--- src/rtl/register_array_pkg.sv ---
// rtl/register_array_pkg.sv - shared types and helpers for the key/payload register-array priority queue
//
// Purpose: operation encoding and the elaboration-time size check used by
// register_array_kv. Entry structs live in the modules that use them because
// their width depends on module parameters.
package register_array_pkg;

  typedef enum logic [2:0] {
    OP_NOP,
    OP_ENQ,
    OP_DEQ,
    OP_REPLACE,
    OP_FLUSH
  } op_e;

  // The two compare-exchange layers pair slots, so the depth must be even.
  function automatic bit is_legal_size(input int n);
    return (n >= 4) && ((n % 2) == 0);
  endfunction

endpackage

--- src/rtl/register_array_cas.sv ---
// rtl/register_array_cas.sv - compare-and-swap cell for {valid, key, data} entries
//
// Purpose: orders two entries by priority. A valid entry beats an invalid
// one; between valid entries the larger key wins (smaller when MIN_FIRST=1).
// Equal keys never swap, so the lower-index entry (i_a) keeps the hi output.
// Ports:
//   i_a, i_b  packed entries {valid, key, data}; i_a is the lower slot index
//   o_hi      higher-priority entry
//   o_lo      lower-priority entry
module register_array_cas #(
  parameter int KEY_WIDTH  = 16,
  parameter int DATA_WIDTH = 16,
  parameter int MIN_FIRST  = 0
) (
  input  logic [KEY_WIDTH+DATA_WIDTH:0] i_a,
  input  logic [KEY_WIDTH+DATA_WIDTH:0] i_b,
  output logic [KEY_WIDTH+DATA_WIDTH:0] o_hi,
  output logic [KEY_WIDTH+DATA_WIDTH:0] o_lo
);

  typedef struct packed {
    logic                  valid;
    logic [KEY_WIDTH-1:0]  key;
    logic [DATA_WIDTH-1:0] data;
  } entry_t;

  entry_t a, b;
  logic   b_wins;

  assign a = entry_t'(i_a);
  assign b = entry_t'(i_b);

  always_comb begin
    b_wins = 1'b0;
    if (b.valid) begin
      if (!a.valid) begin
        b_wins = 1'b1;
      end else if (MIN_FIRST != 0) begin
        b_wins = (b.key < a.key);
      end else begin
        b_wins = (b.key > a.key);
      end
    end
  end

  assign o_hi = b_wins ? i_b : i_a;
  assign o_lo = b_wins ? i_a : i_b;

endmodule

--- src/rtl/register_array_kv.sv ---
// rtl/register_array_kv.sv - register-array priority queue with key, payload and per-slot valid
//
// Purpose: holds up to QUEUE_SIZE {key, payload} entries and keeps the
// best-priority entry in slot 0 after every clock edge. Each cycle the
// post-operation array passes through one even-pair and one odd-pair
// compare-exchange layer before being registered.
// Ports:
//   i_CLK, i_RSTn            clock, asynchronous active-low reset
//   i_flush                  synchronous clear of all slots (wins over enq/deq)
//   i_enq_valid/o_enq_ready  enqueue handshake; i_enq_key/i_enq_data entry
//   i_deq                    pop the head (ignored when empty)
//   o_head_valid/key/data    registered slot 0
//   o_count, o_full, o_empty occupancy
module register_array_kv
  import register_array_pkg::*;
#(
  parameter int QUEUE_SIZE = 8,
  parameter int KEY_WIDTH  = 16,
  parameter int DATA_WIDTH = 16,
  parameter int MIN_FIRST  = 0
) (
  input  logic                          i_CLK,
  input  logic                          i_RSTn,
  input  logic                          i_flush,
  input  logic                          i_enq_valid,
  output logic                          o_enq_ready,
  input  logic [KEY_WIDTH-1:0]          i_enq_key,
  input  logic [DATA_WIDTH-1:0]         i_enq_data,
  input  logic                          i_deq,
  output logic                          o_head_valid,
  output logic [KEY_WIDTH-1:0]          o_head_key,
  output logic [DATA_WIDTH-1:0]         o_head_data,
  output logic [$clog2(QUEUE_SIZE):0]   o_count,
  output logic                          o_full,
  output logic                          o_empty
);

  localparam int CW = $clog2(QUEUE_SIZE) + 1;

  if (!is_legal_size(QUEUE_SIZE)) begin : g_size_check
    $error("register_array_kv: QUEUE_SIZE must be even and >= 4");
  end

  typedef struct packed {
    logic                  valid;
    logic [KEY_WIDTH-1:0]  key;
    logic [DATA_WIDTH-1:0] data;
  } entry_t;

  entry_t        slots_q [QUEUE_SIZE];
  entry_t        slots_d [QUEUE_SIZE];
  entry_t        stage1  [QUEUE_SIZE];
  entry_t        layer_a [QUEUE_SIZE];
  logic [CW-1:0] count_q, count_d;

  op_e  op;
  logic enq_acc, deq_acc;
  int   free_idx;

  assign o_full       = (count_q == CW'(QUEUE_SIZE));
  assign o_empty      = (count_q == '0);
  assign o_count      = count_q;
  // A replace never grows the queue, so a full queue can still accept it.
  assign o_enq_ready  = !o_full || i_deq;
  assign o_head_valid = slots_q[0].valid;
  assign o_head_key   = slots_q[0].key;
  assign o_head_data  = slots_q[0].data;

  assign enq_acc = i_enq_valid && o_enq_ready;
  assign deq_acc = i_deq && !o_empty;

  always_comb begin
    op = OP_NOP;
    if (i_flush)                op = OP_FLUSH;
    else if (enq_acc && deq_acc) op = OP_REPLACE;
    else if (enq_acc)           op = OP_ENQ;
    else if (deq_acc)           op = OP_DEQ;
  end

  // Lowest-index empty slot; an accepted plain enqueue implies one exists.
  always_comb begin
    free_idx = QUEUE_SIZE - 1;
    for (int i = QUEUE_SIZE - 1; i >= 0; i--) begin
      if (!slots_q[i].valid) free_idx = i;
    end
  end

  always_comb begin
    stage1  = slots_q;
    count_d = count_q;
    case (op)
      OP_FLUSH: begin
        for (int i = 0; i < QUEUE_SIZE; i++) stage1[i] = '0;
        count_d = '0;
      end
      OP_REPLACE: begin
        stage1[0] = '{valid: 1'b1, key: i_enq_key, data: i_enq_data};
      end
      OP_ENQ: begin
        // Shift only up to the first hole so entries beyond it stay put.
        for (int i = 1; i < QUEUE_SIZE; i++) begin
          if (i <= free_idx) stage1[i] = slots_q[i-1];
        end
        stage1[0] = '{valid: 1'b1, key: i_enq_key, data: i_enq_data};
        count_d   = count_q + CW'(1);
      end
      OP_DEQ: begin
        stage1[0] = '0;
        count_d   = count_q - CW'(1);
      end
      default: ;
    endcase
  end

  for (genvar p = 0; p < QUEUE_SIZE / 2; p++) begin : g_layer_a
    register_array_cas #(
      .KEY_WIDTH (KEY_WIDTH),
      .DATA_WIDTH(DATA_WIDTH),
      .MIN_FIRST (MIN_FIRST)
    ) u_cas (
      .i_a (stage1[2*p]),
      .i_b (stage1[2*p+1]),
      .o_hi(layer_a[2*p]),
      .o_lo(layer_a[2*p+1])
    );
  end

  for (genvar p = 0; p < QUEUE_SIZE / 2 - 1; p++) begin : g_layer_b
    register_array_cas #(
      .KEY_WIDTH (KEY_WIDTH),
      .DATA_WIDTH(DATA_WIDTH),
      .MIN_FIRST (MIN_FIRST)
    ) u_cas (
      .i_a (layer_a[2*p+1]),
      .i_b (layer_a[2*p+2]),
      .o_hi(slots_d[2*p+1]),
      .o_lo(slots_d[2*p+2])
    );
  end

  assign slots_d[0]            = layer_a[0];
  assign slots_d[QUEUE_SIZE-1] = layer_a[QUEUE_SIZE-1];

  always_ff @(posedge i_CLK or negedge i_RSTn) begin
    if (!i_RSTn) begin
      for (int i = 0; i < QUEUE_SIZE; i++) slots_q[i] <= '0;
      count_q <= '0;
    end else begin
      for (int i = 0; i < QUEUE_SIZE; i++) slots_q[i] <= slots_d[i];
      count_q <= count_d;
    end
  end

endmodule

--- config.mk ---
export PLATFORM = ihp-sg13g2
export DESIGN_NAME = register_array_kv
export DESIGN_NICKNAME = d
export VERILOG_FILES = /design/src/rtl/register_array_pkg.sv /design/src/rtl/register_array_cas.sv /design/src/rtl/register_array_kv.sv
export SDC_FILE = /design/constraint.sdc
export NUM_CORES = 1
export LEC_CHECK = 0
export BUFFER_PORTS_ARGS = -buffer_cell sg13g2_buf_2
export CORE_MARGIN = 25
export CORE_UTILIZATION = 49
export CTS_BUF_LIST = sg13g2_buf_16
export DETAILED_ROUTE_END_ITERATION = 8
export GPL_TIMING_DRIVEN = 0
export HOLD_SLACK_MARGIN = 0.1
export PLACE_DENSITY = 0.66
export SLEW_MARGIN = 15
export SYNTH_ARGS = -nofsm -noshare
export SYNTH_HDL_FRONTEND = slang
export SYNTH_SLANG_ARGS = --single-unit
export TNS_END_PERCENT = 20
--- constraint.sdc ---
create_clock -name i_CLK -period 5.3 [get_ports i_CLK]
set_clock_uncertainty 0.05 [all_clocks]
set_input_delay 1.59 -clock i_CLK [delete_from_list [all_inputs] [get_ports i_CLK]]
set_output_delay 1.59 -clock i_CLK [all_outputs]
set_load 0.05 [all_outputs]
# Word level (Yosys, flattened, before mapping)
# Cells that the tools add are included.
dict set report classes {
  n_addsub 2
  order_cmp 14
  eq_ne 5
  muxes 49
  reduce_logical 10
}
# operator n
set op_table {}
lappend op_table {{2-to-1 mux 33 bit} 21}
lappend op_table {{case mux 231 bit (2 select lines)} 1}
lappend op_table {{2-to-1 mux 32 bit} 6}
lappend op_table {{less-or-equal comparator 4 x 32 -> 1 bit, first input constant} 4}
lappend op_table {{> comparator 16 bit} 7}
lappend op_table {{case mux 33 bit (2 select lines)} 1}
lappend op_table {{less-or-equal comparator 3 x 32 -> 1 bit, first input constant} 2}
lappend op_table {{less-or-equal comparator 2 x 32 -> 1 bit, first input constant} 1}
lappend op_table {{2-to-1 mux 1 bit} 15}
lappend op_table {{case mux 4 bit (3 select lines)} 1}
lappend op_table {{equality test 3 x 2 -> 1 bit, second input constant} 2}
lappend op_table {{2-to-1 mux 2 bit} 3}
lappend op_table {{adder 4 x 1 -> 4 bit, second input constant} 1}
lappend op_table {{equality test 4 bit, second input constant} 1}
lappend op_table {{logical NOT 4 bit} 1}
lappend op_table {{OR reduction 2 bit} 2}
lappend op_table {{subtractor 4 x 1 -> 4 bit, second input constant} 1}
lappend op_table {{equality test 3 x 1 -> 1 bit, second input constant} 1}
lappend op_table {{equality test 3 bit, second input constant} 1}
lappend op_table {{logical AND 1 bit} 3}
lappend op_table {{2-to-1 mux 3 bit} 1}
lappend op_table {{nonzero test 3 bit} 1}
lappend op_table {{logical NOT 1 bit} 2}
lappend op_table {{logical OR 1 bit} 1}
dict set report word_totals {
  reg_bits 268
  word_cells 105
}

# Depth between registers and ports, before layout
# Gate-level depths: netlist of the first run.
dict set report depth {
  depth_word 18
  ltp_mapped 28
}

# By module
# From an unflattened synthesis of the first run, not the netlist that was laid out.
dict set report unflattened {
  hier_cells 2081
  hier_area_um2 37567.0
}
# mod n_inst cells_per_inst area_per_inst_um2 seq_area_each_um2
set by_module_without_submodules {}
lappend by_module_without_submodules {register_array_kv 1 1059 21894.3 13129.0}
lappend by_module_without_submodules {register_array_cas 7 146 2239.0 0.0}

# Least setup slack after synthesis of the first run
# OpenSTA, ideal clock, no wires.
dict set report synth_timing {
  kind {in2reg}
  start {input port i_enq_valid}
  end {register slots_q[90] (netlist name)}
  t_arrival_ns 4.559
  required_ns 5.128
  setup_slack_ns 0.569
  cell_stages 26
  path_buffers 10
  cell_sequence {buf_8 > nor2b_1 > nand3_1 > buf_2 > buf_4 > a21oi_2 > buf_8 > a22oi_1 > buf_1 > xor2_1 > nand4_1 > nor4_2 > o21ai_1 > a221oi_1 > buf_8 > buf_16 > mux2_1 > buf_1 > nor3_1 > a221oi_1 > a221oi_1 > o21ai_1 > a221oi_1 > buf_8 > buf_16 > mux2_1}
}
dict set report synth_via {
  elab_chain_cells 14
}
# element line_no
set synth_lines {}
lappend synth_lines {{start: declaration} register_array_kv.sv:25} ;# input logic i_enq_valid,
lappend synth_lines {{logical AND 1 bit (*)} register_array_kv.sv:69} ;# assign enq_acc = i_enq_valid && o_enq_ready;
lappend synth_lines {{2-to-1 mux 2 bit / logical AND 1 bit (equally long branches)} {register_array_kv.sv:76, register_array_kv.sv:75}}
lappend synth_lines {{2-to-1 mux 2 bit (*)} register_array_kv.sv:75} ;# else if (enq_acc && deq_acc) op = OP_REPLACE;
lappend synth_lines {{2-to-1 mux 3 bit (*)} register_array_kv.sv:74} ;# if (i_flush) op = OP_FLUSH;
lappend synth_lines {{equality test 3 x 1 -> 1 bit / equality test 3 bit (equally long branches)} register_array_kv.sv:91} ;# case (op)
lappend synth_lines {{case mux 231 bit (2 select lines) (*)} register_array_kv.sv:91}
lappend synth_lines {{> comparator 16 bit} register_array_cas.sv:41} ;# b_wins = (b.key > a.key);
lappend synth_lines {{2-to-1 mux 1 bit} register_array_cas.sv:36} ;# if (!a.valid) begin
lappend synth_lines {{2-to-1 mux 1 bit} register_array_cas.sv:35} ;# if (b.valid) begin
lappend synth_lines {{2-to-1 mux 33 bit, on equally long branches} {register_array_cas.sv:46, register_array_cas.sv:47}}
lappend synth_lines {{> comparator 16 bit} register_array_cas.sv:41}
lappend synth_lines {{2-to-1 mux 1 bit} register_array_cas.sv:36}
lappend synth_lines {{2-to-1 mux 1 bit} register_array_cas.sv:35}
lappend synth_lines {{2-to-1 mux 33 bit (*)} register_array_cas.sv:46} ;# assign o_hi = b_wins ? i_b : i_a;
lappend synth_lines {{via g_layer_b[2].u_cas.o_hi[24]} register_array_cas.sv:17} ;# output logic [KEY_WIDTH+DATA_WIDTH:0] o_hi,
# Mark *: on every way through the listed nets, which the timed path passes. The rest lies on a longest branch.
# A chain may end at the register's enable or synchronous reset.

# Final worst setup path of the first run
dict set report layout_timing {
  start {input port i_deq}
  end {register slots_q[77] (netlist name)}
}
dict set report layout_via {
  elab_chain_cells 15
}
# element line_no
set layout_lines {}
lappend layout_lines {{start: declaration} register_array_kv.sv:29} ;# input logic i_deq,
lappend layout_lines {{logical AND 1 bit / logical OR 1 bit (equally long branches)} {register_array_kv.sv:70, register_array_kv.sv:64}}
lappend layout_lines {{2-to-1 mux 2 bit / logical AND 1 bit (equally long branches)} {register_array_kv.sv:77, register_array_kv.sv:69}}
lappend layout_lines {{2-to-1 mux 2 bit / logical AND 1 bit (equally long branches)} {register_array_kv.sv:76, register_array_kv.sv:75}}
lappend layout_lines {{2-to-1 mux 2 bit (*)} register_array_kv.sv:75}
lappend layout_lines {{2-to-1 mux 3 bit (*)} register_array_kv.sv:74}
lappend layout_lines {{equality test 3 x 1 -> 1 bit / equality test 3 bit (equally long branches)} register_array_kv.sv:91}
lappend layout_lines {{case mux 231 bit (2 select lines) (*)} register_array_kv.sv:91}
lappend layout_lines {{> comparator 16 bit} register_array_cas.sv:41}
lappend layout_lines {{2-to-1 mux 1 bit} register_array_cas.sv:36}
lappend layout_lines {{2-to-1 mux 1 bit} register_array_cas.sv:35}
lappend layout_lines {{2-to-1 mux 33 bit, on equally long branches} {register_array_cas.sv:46, register_array_cas.sv:47}}
lappend layout_lines {{> comparator 16 bit} register_array_cas.sv:41}
lappend layout_lines {{2-to-1 mux 1 bit} register_array_cas.sv:36}
lappend layout_lines {{2-to-1 mux 1 bit} register_array_cas.sv:35}
lappend layout_lines {{2-to-1 mux 33 bit (*)} register_array_cas.sv:46}
lappend layout_lines {{via g_layer_b[2].u_cas.o_hi[11]} register_array_cas.sv:17}
# Marked as above.

==> metrics, run 1 <==
Finished Layout Cells between 3k and 4k; commonest non-fill, non-tap cell in the layout buf_1; dpl cells roughly 3.1k; TritonCTS clock tree done; routed wl Metal4 11,500 µm; global placement routability congestion between 0.5 and 0.6; Starting Density 0.496; final total power 5590 µW; Final Hold Slack 0.337 ns; pin count of the biggest net entering global routing 9; Pleak roughly 2.5 µW; Post-Syn Instances 2,821; worst slew pin tran 0.400 ns; final-report setup violation count 32; pwr dens 116 nW/µm²; Yosys top cell by area dfrbpq_1; Yosys warnings 1; Mapped Area 41,200 µm²; CTS sink cnt 268; first-pass GRT wire length 178,000 µm; RSZ-0062 raised after global routing true; overall die height about 340 µm; Clock Latency Late Sink 0.28 ns; pins over their fanout limit 0; Crit Path Max Fanout 8; post-synthesis sequential area ratio 0.319; CP startpoint kind input pin; critical path's slowest cell nor4_2; vias in the first global route roughly 22k; IO Port Bufs 73; initial antenna violation count 0; Iter 0 DRT Violations around 2.6k; Worst slew margin 0.841; VDD IR max 0.00286 V; Final WS setup -0.0234 ns; Max-Cap Viols 0; number of nets in the layout roughly 3.3k; most used cell, CP buf_16; Core ar. 83,000 µm²; Via Count 23.2k; Area contributors post-synth dfrbpq_1 32%, mux2_1 19%, nand2_1 6.9%; via/cell ratio 7.17; Ports 77; most frequent cells in the layout 448 x buf_1, 423 x mux2_1, 393 x nand2_1; max-slew violation count 0; Syn-to-layout area delta 16.6%; ys flop type dfrbpq_1; FP Rows 76; Req. time, crit path approximately 5.4 ns; Arr. time, crit path 5.42 ns; Die Area 115,000 µm²; clk buf depth 3; failing checks negative setup slack; Setup CP Type input pin to flip-flop; detailed-router iteration count before antenna repair 5; endpoint type of the worst setup path flip-flop; total CTS buffers 43; period utilization 1.00; Metal3 wire len 56,500 µm; Metal2 WL 53,800 µm; final wirelength 123,000 µm; Syn Area/Cell 14.6 µm²; Synth Net Count between 2k and 3k; Final Hold Vio Count 0; Hold WC Path Type flip-flop to flip-flop; post-route DRC violation count 0; GRT overflow 0; register bit count reported by yosys 268; total track usage 0.136; H-tree levels 3; layout cell share with drive strength beyond 1 0.126; CP peak stage delay 0.27 ns; Routed WL per cell ~38 µm; n_diodes 0; Worst Setup Slack post-DPL -2.56 ns; maximum clock rate 188 MHz; final core occ 0.578; post-detailed-route count of antenna-violating nets 0; area share of the largest cell type after synthesis 0.319; Post-DP HPWL 99,900 µm; Tap Cells 0; Netlist cell types 35; minimum clock period between 5 and 6 ns; width of the die between 300 and 400 µm; clock slew at reported path FFs 0.03 ns; root buf cell buf_16; status finished with violations
-- stage by stage --
step                      TNS (ns)  instance area [µm²]
final                       -0.270                48000
after global routing         -7.86                48000
after CTS                        0                47000
after detailed placement   -445.60                43400
after global placement      -54.66                41800
after floorplan                  0                41200
-- kinds of logic (layout without fill, tap and decap cells) --
| kind of cell | Yosys count | after routing | share of synthesized area |
|---|---|---|---|
| flip-flops | 268 | 268 | 0.319 |
| AO/OA/AOI/OAI | 637 | 637 | 0.156 |
| XOR/XNOR | 100 | 100 | 0.0353 |
| AND/OR/NAND/NOR | 892 | 892 | 0.184 |
| buffers and inverters | 491 | 906 | 0.114 |
| multiplexers | 433 | 433 | 0.191 |
-- state kept, by name (all words and copies together), names as in the netlist --
name	count
o_count	4
o_head_data	16
o_head_key	16
o_head_valid	1
slots_q	231
-- layout make-up --
cell class / instances / area (µm²)
plain buffers: 372 / 4190
inverters: 110 / 606
multi-input cells: 2062 / 23500
clock buffers: 49 / 2220
clock inverters: 2 / 16.3
repair buffers: 373 / 4330
flip-flops and latches: 268 / 13100
fillers: 4503 / 35000
-- cell usage after synthesis (61+ instances only) --
master    number
a21oi_1      203
dfrbpq_1     268
xnor2_1       62
nand2b_1      67
nand3_1       61
o21ai_1      235
a21o_1        61
mux2_1       431
buf_1        260
a22oi_1       87
nand2_1      393
nor2_1       123
inv_1        109
-- path summary, 6_finish.rpt --
kind                            startpoint               to  slack (ns)  depth (start not counted)
min                        o_head_data[13]  o_head_data[13]        0.34                          2
max                                  i_deq      slots_q[77]       -0.02                         36
min reg2reg                o_head_data[13]  o_head_data[13]        0.34                          2
max reg2reg                   slots_q[197]      slots_q[77]        0.75                         33
min in group asynchronous           i_RSTn      slots_q[55]        2.11                          4
max in group asynchronous           i_RSTn     slots_q[152]        2.38                          6
-- critical path, delay by kind of cell --
kind            cells  cell delay (ns)
mux                 2             0.37
xor+xnor            1             0.08
buf+inv            20             1.74
simple gates        6             0.70
compound gates      7             0.90
-- repair_timing --
| action | CTS | global route |
|---|---|---|
| pin swaps | 38 | 52 |
| hold buffers | 0 | 0 |
| hold endpoints to repair | 0 | 0 |
| endpoints found under the setup margin | 246 | 218 |
| gates resized for setup | 213 | 82 |
| setup buffers | 55 | 28 |
-- where the power goes --
part	internal, µW	total, µW	switching [µW]
combinational	258	680	421
clock	1350	2040	694
sequential	2830	2860	32.8
total	4440	5590	1150
-- routing by layer --
layer	GRT usage	part of all wire
Metal4	0.0166	0.093
Metal5	0.00370	0.013
Metal3	0.227	0.46
Metal2	0.303	0.44
Power figures use the tool's default switching activity.
==> inputs of run 2 (changes only) <==
--- a/config.mk
+++ b/config.mk
@@ -6,13 +6,16 @@
 export NUM_CORES = 1
 export LEC_CHECK = 0
 export BUFFER_PORTS_ARGS = -buffer_cell sg13g2_buf_2
+export CAP_MARGIN = 20
+export CELL_PAD_IN_SITES_DETAIL_PLACEMENT = 1
+export CELL_PAD_IN_SITES_GLOBAL_PLACEMENT = 2
 export CORE_MARGIN = 25
-export CORE_UTILIZATION = 49
+export CORE_UTILIZATION = 42
 export CTS_BUF_LIST = sg13g2_buf_16
 export DETAILED_ROUTE_END_ITERATION = 8
 export GPL_TIMING_DRIVEN = 0
 export HOLD_SLACK_MARGIN = 0.1
-export PLACE_DENSITY = 0.66
+export PLACE_DENSITY = 0.82
 export SLEW_MARGIN = 15
 export SYNTH_ARGS = -nofsm -noshare
 export SYNTH_HDL_FRONTEND = slang
==> metrics, run 2 (synthesized netlist as in run 1, its figures left out) <==
status finished with violations; failing checks negative setup slack; critical path's slowest cell nor4_2; Arr. time, crit path 5.56 ns (+0.14 ns); minimum clock period 5.45 ns (+0.131 ns); Final Hold Slack 0.339 ns (+0.00173 ns); endpoint type of the worst setup path flip-flop; pwr dens 115 nW/µm² (-0.85%); Syn-to-layout area delta 18.1%; n_diodes 0 (unchanged); first-pass GRT wire length 193,000 µm (+8.8%); crit path capture slots_q[120]; number of nets in the layout 3,321 (+1.7%); dpl cells 3,114 (+0.096%); Crit path buffers/inverters 30 (+50%); r2r startpoint slots_q[197]; Setup CP Type input pin to flip-flop; VDD IR max 0.00222 V (-22%); Hold WC Path Type flip-flop to flip-flop; Clock Latency Late Sink 0.29 ns (about the same); Pleak 3.04 µW (+21%); Worst Setup Slack post-DPL -2.75 ns (-0.190 ns); post-detailed-route count of antenna-violating nets 0 (unchanged); total track usage 0.131 (-0.00441); GRT overflow 0 (unchanged); pins over their fanout limit 0 (unchanged); Req. time, crit path 5.41 ns (about the same); reg-to-reg endpoint slots_q[120]; multi-input logic area 23,600 µm² (+0.17%); flop2flop setup slack 0.54 ns (-0.21 ns); clk buf depth 3 (unchanged); Finished Layout Cells 3,289 (+1.6%); width of the die 363 µm (+6.8%); CP peak stage delay 0.20 ns (-0.07 ns); CP startpoint kind input pin; worst slew pin tran 0.441 ns (+0.0411 ns); Tap Cells 0 (unchanged); vias in the first global route 23.2k (+4.1%); sequential cell area 13,100 µm² (unchanged); fillers 6,632 (+47%); period utilization 1.03 (+0.0247); initial antenna violation count 0 (unchanged); Die Area 132,000 µm² (+14%); Final Hold Vio Count 0 (unchanged); pin count of the biggest net entering global routing 9 (unchanged); Reg with most FFs slots_q; FP Rows 82 (+7.9%); post-route DRC violation count 0 (unchanged); RSZ-0062 raised after global routing true; Max-Cap Viols 0 (unchanged); Post-DP HPWL 111,000 µm (+11%); CP top delay family buffers and inverters; overall die height 363 µm (+6.8%); via/cell ratio 7.08 (-1.4%); detailed-router iteration count before antenna repair 5 (unchanged); Routed WL per cell 42.1 µm (+10%); Ports 77 (unchanged); TritonCTS clock tree done; total CTS buffers 43 (unchanged); commonest non-fill, non-tap cell in the layout buf_1; Core ar. 96,900 µm² (+17%); clock slew at reported path FFs 0.03 ns (about the same); Final WS setup -0.154 ns (-0.131 ns); root buf cell buf_16; max-slew violation count 0 (unchanged); maximum clock rate 183 MHz (-2.4%); layout cell share with drive strength beyond 1 0.132 (+0.00587); Worst slew margin 0.824 (-0.0164); Crit Path Max Fanout 8 (unchanged); global placement routability congestion 0.534 (-1.2%); final-report setup violation count 152 (+380%); CP Depth 38 (+5.6%); Iter 0 DRT Violations 1,854 (-29%); most used cell, CP buf_1; Starting Density 0.425 (-0.0709); IO Port Bufs 73 (unchanged); Via Count 23.3k (+0.25%); cells on worst reg2reg path 40 (+21%); Largest register FFs 231 (unchanged); CTS sink cnt 268 (unchanged); Setup crit start i_flush; final wirelength 138,000 µm (+12%); most frequent cells in the layout 485 x buf_1, 419 x mux2_1, 391 x nand2_1; H-tree levels 3 (unchanged)
run 2: repair_timing:
action                                  4_1_cts  5_1_grt
setup buffers                                59       86
pin swaps                                    39       63
hold buffers                                  0        0
hold endpoints to repair                      0        0
resized for setup                           225      104
endpoints found under the setup margin      260      216
run 2: worst reg2reg max path: cells and delay by family, from the launching register on:
kind | cells | stage delay, ns
AO/OA/AOI/OAI | 4 | 0.56
XOR/XNOR | 1 | 0.09
buffers and inverters | 30 | 2.90
flip-flops | 1 | 0.17
multiplexers | 2 | 0.32
AND/OR/NAND/NOR | 3 | 0.50
run 2: metal layers:
layer	global-route usage	part of all wire	up-vias	wire, µm
Metal1	-	-	10800	-
Metal2	0.306	0.48	11500	66800
Metal3	0.215	0.45	969	62200
Metal4	0.0127	0.067	28	9320
Metal5	0	0.0013	-	184
run 2: metrics by stage:
stage / util / power, µW / area, µm² / setup TNS, ns
after global routing: 0.502 / 5730 / 48600 / -22.21
after CTS: 0.486 / 5560 / 47000 / -0.00220
after detailed placement: 0.448 / 3520 / 43400 / -520.03
final: 0.502 / 5610 / 48600 / -8.96
after floorplan: - / 3250 / 41200 / 0
after global placement: 0.432 / 3490 / 41800 / -79.13
run 2: worst min path at each step:
stage	depth (start not counted)	startpoint	slack, ns	end
3_3_place_gp	2	slots_q[32]	0.32	slots_q[32]
2_1_floorplan	2	slots_q[32]	0.29	slots_q[32]
4_1_cts	2	o_head_data[7]	0.34	o_head_data[7]
5_1_grt	2	o_head_data[7]	0.35	o_head_data[7]
6_report	2	o_head_data[7]	0.34	o_head_data[7]
3_5_place_dp	2	o_head_data[7]	0.33	o_head_data[7]
run 2: cell type report:
cell class              count  share of cell area
plain buffers             366              0.0859
repair buffers            433               0.101
flip-flops and latches    268               0.270
clock buffers              49              0.0457
multi-input cells        2062               0.484
inverters                 110              0.0125
clock inverters             1            0.000224
run 2: report_power, final:
part	switching (µW)	internal [µW]
combinational	433	256
sequential	35.3	2830
clock	705	1350
total	1170	4430
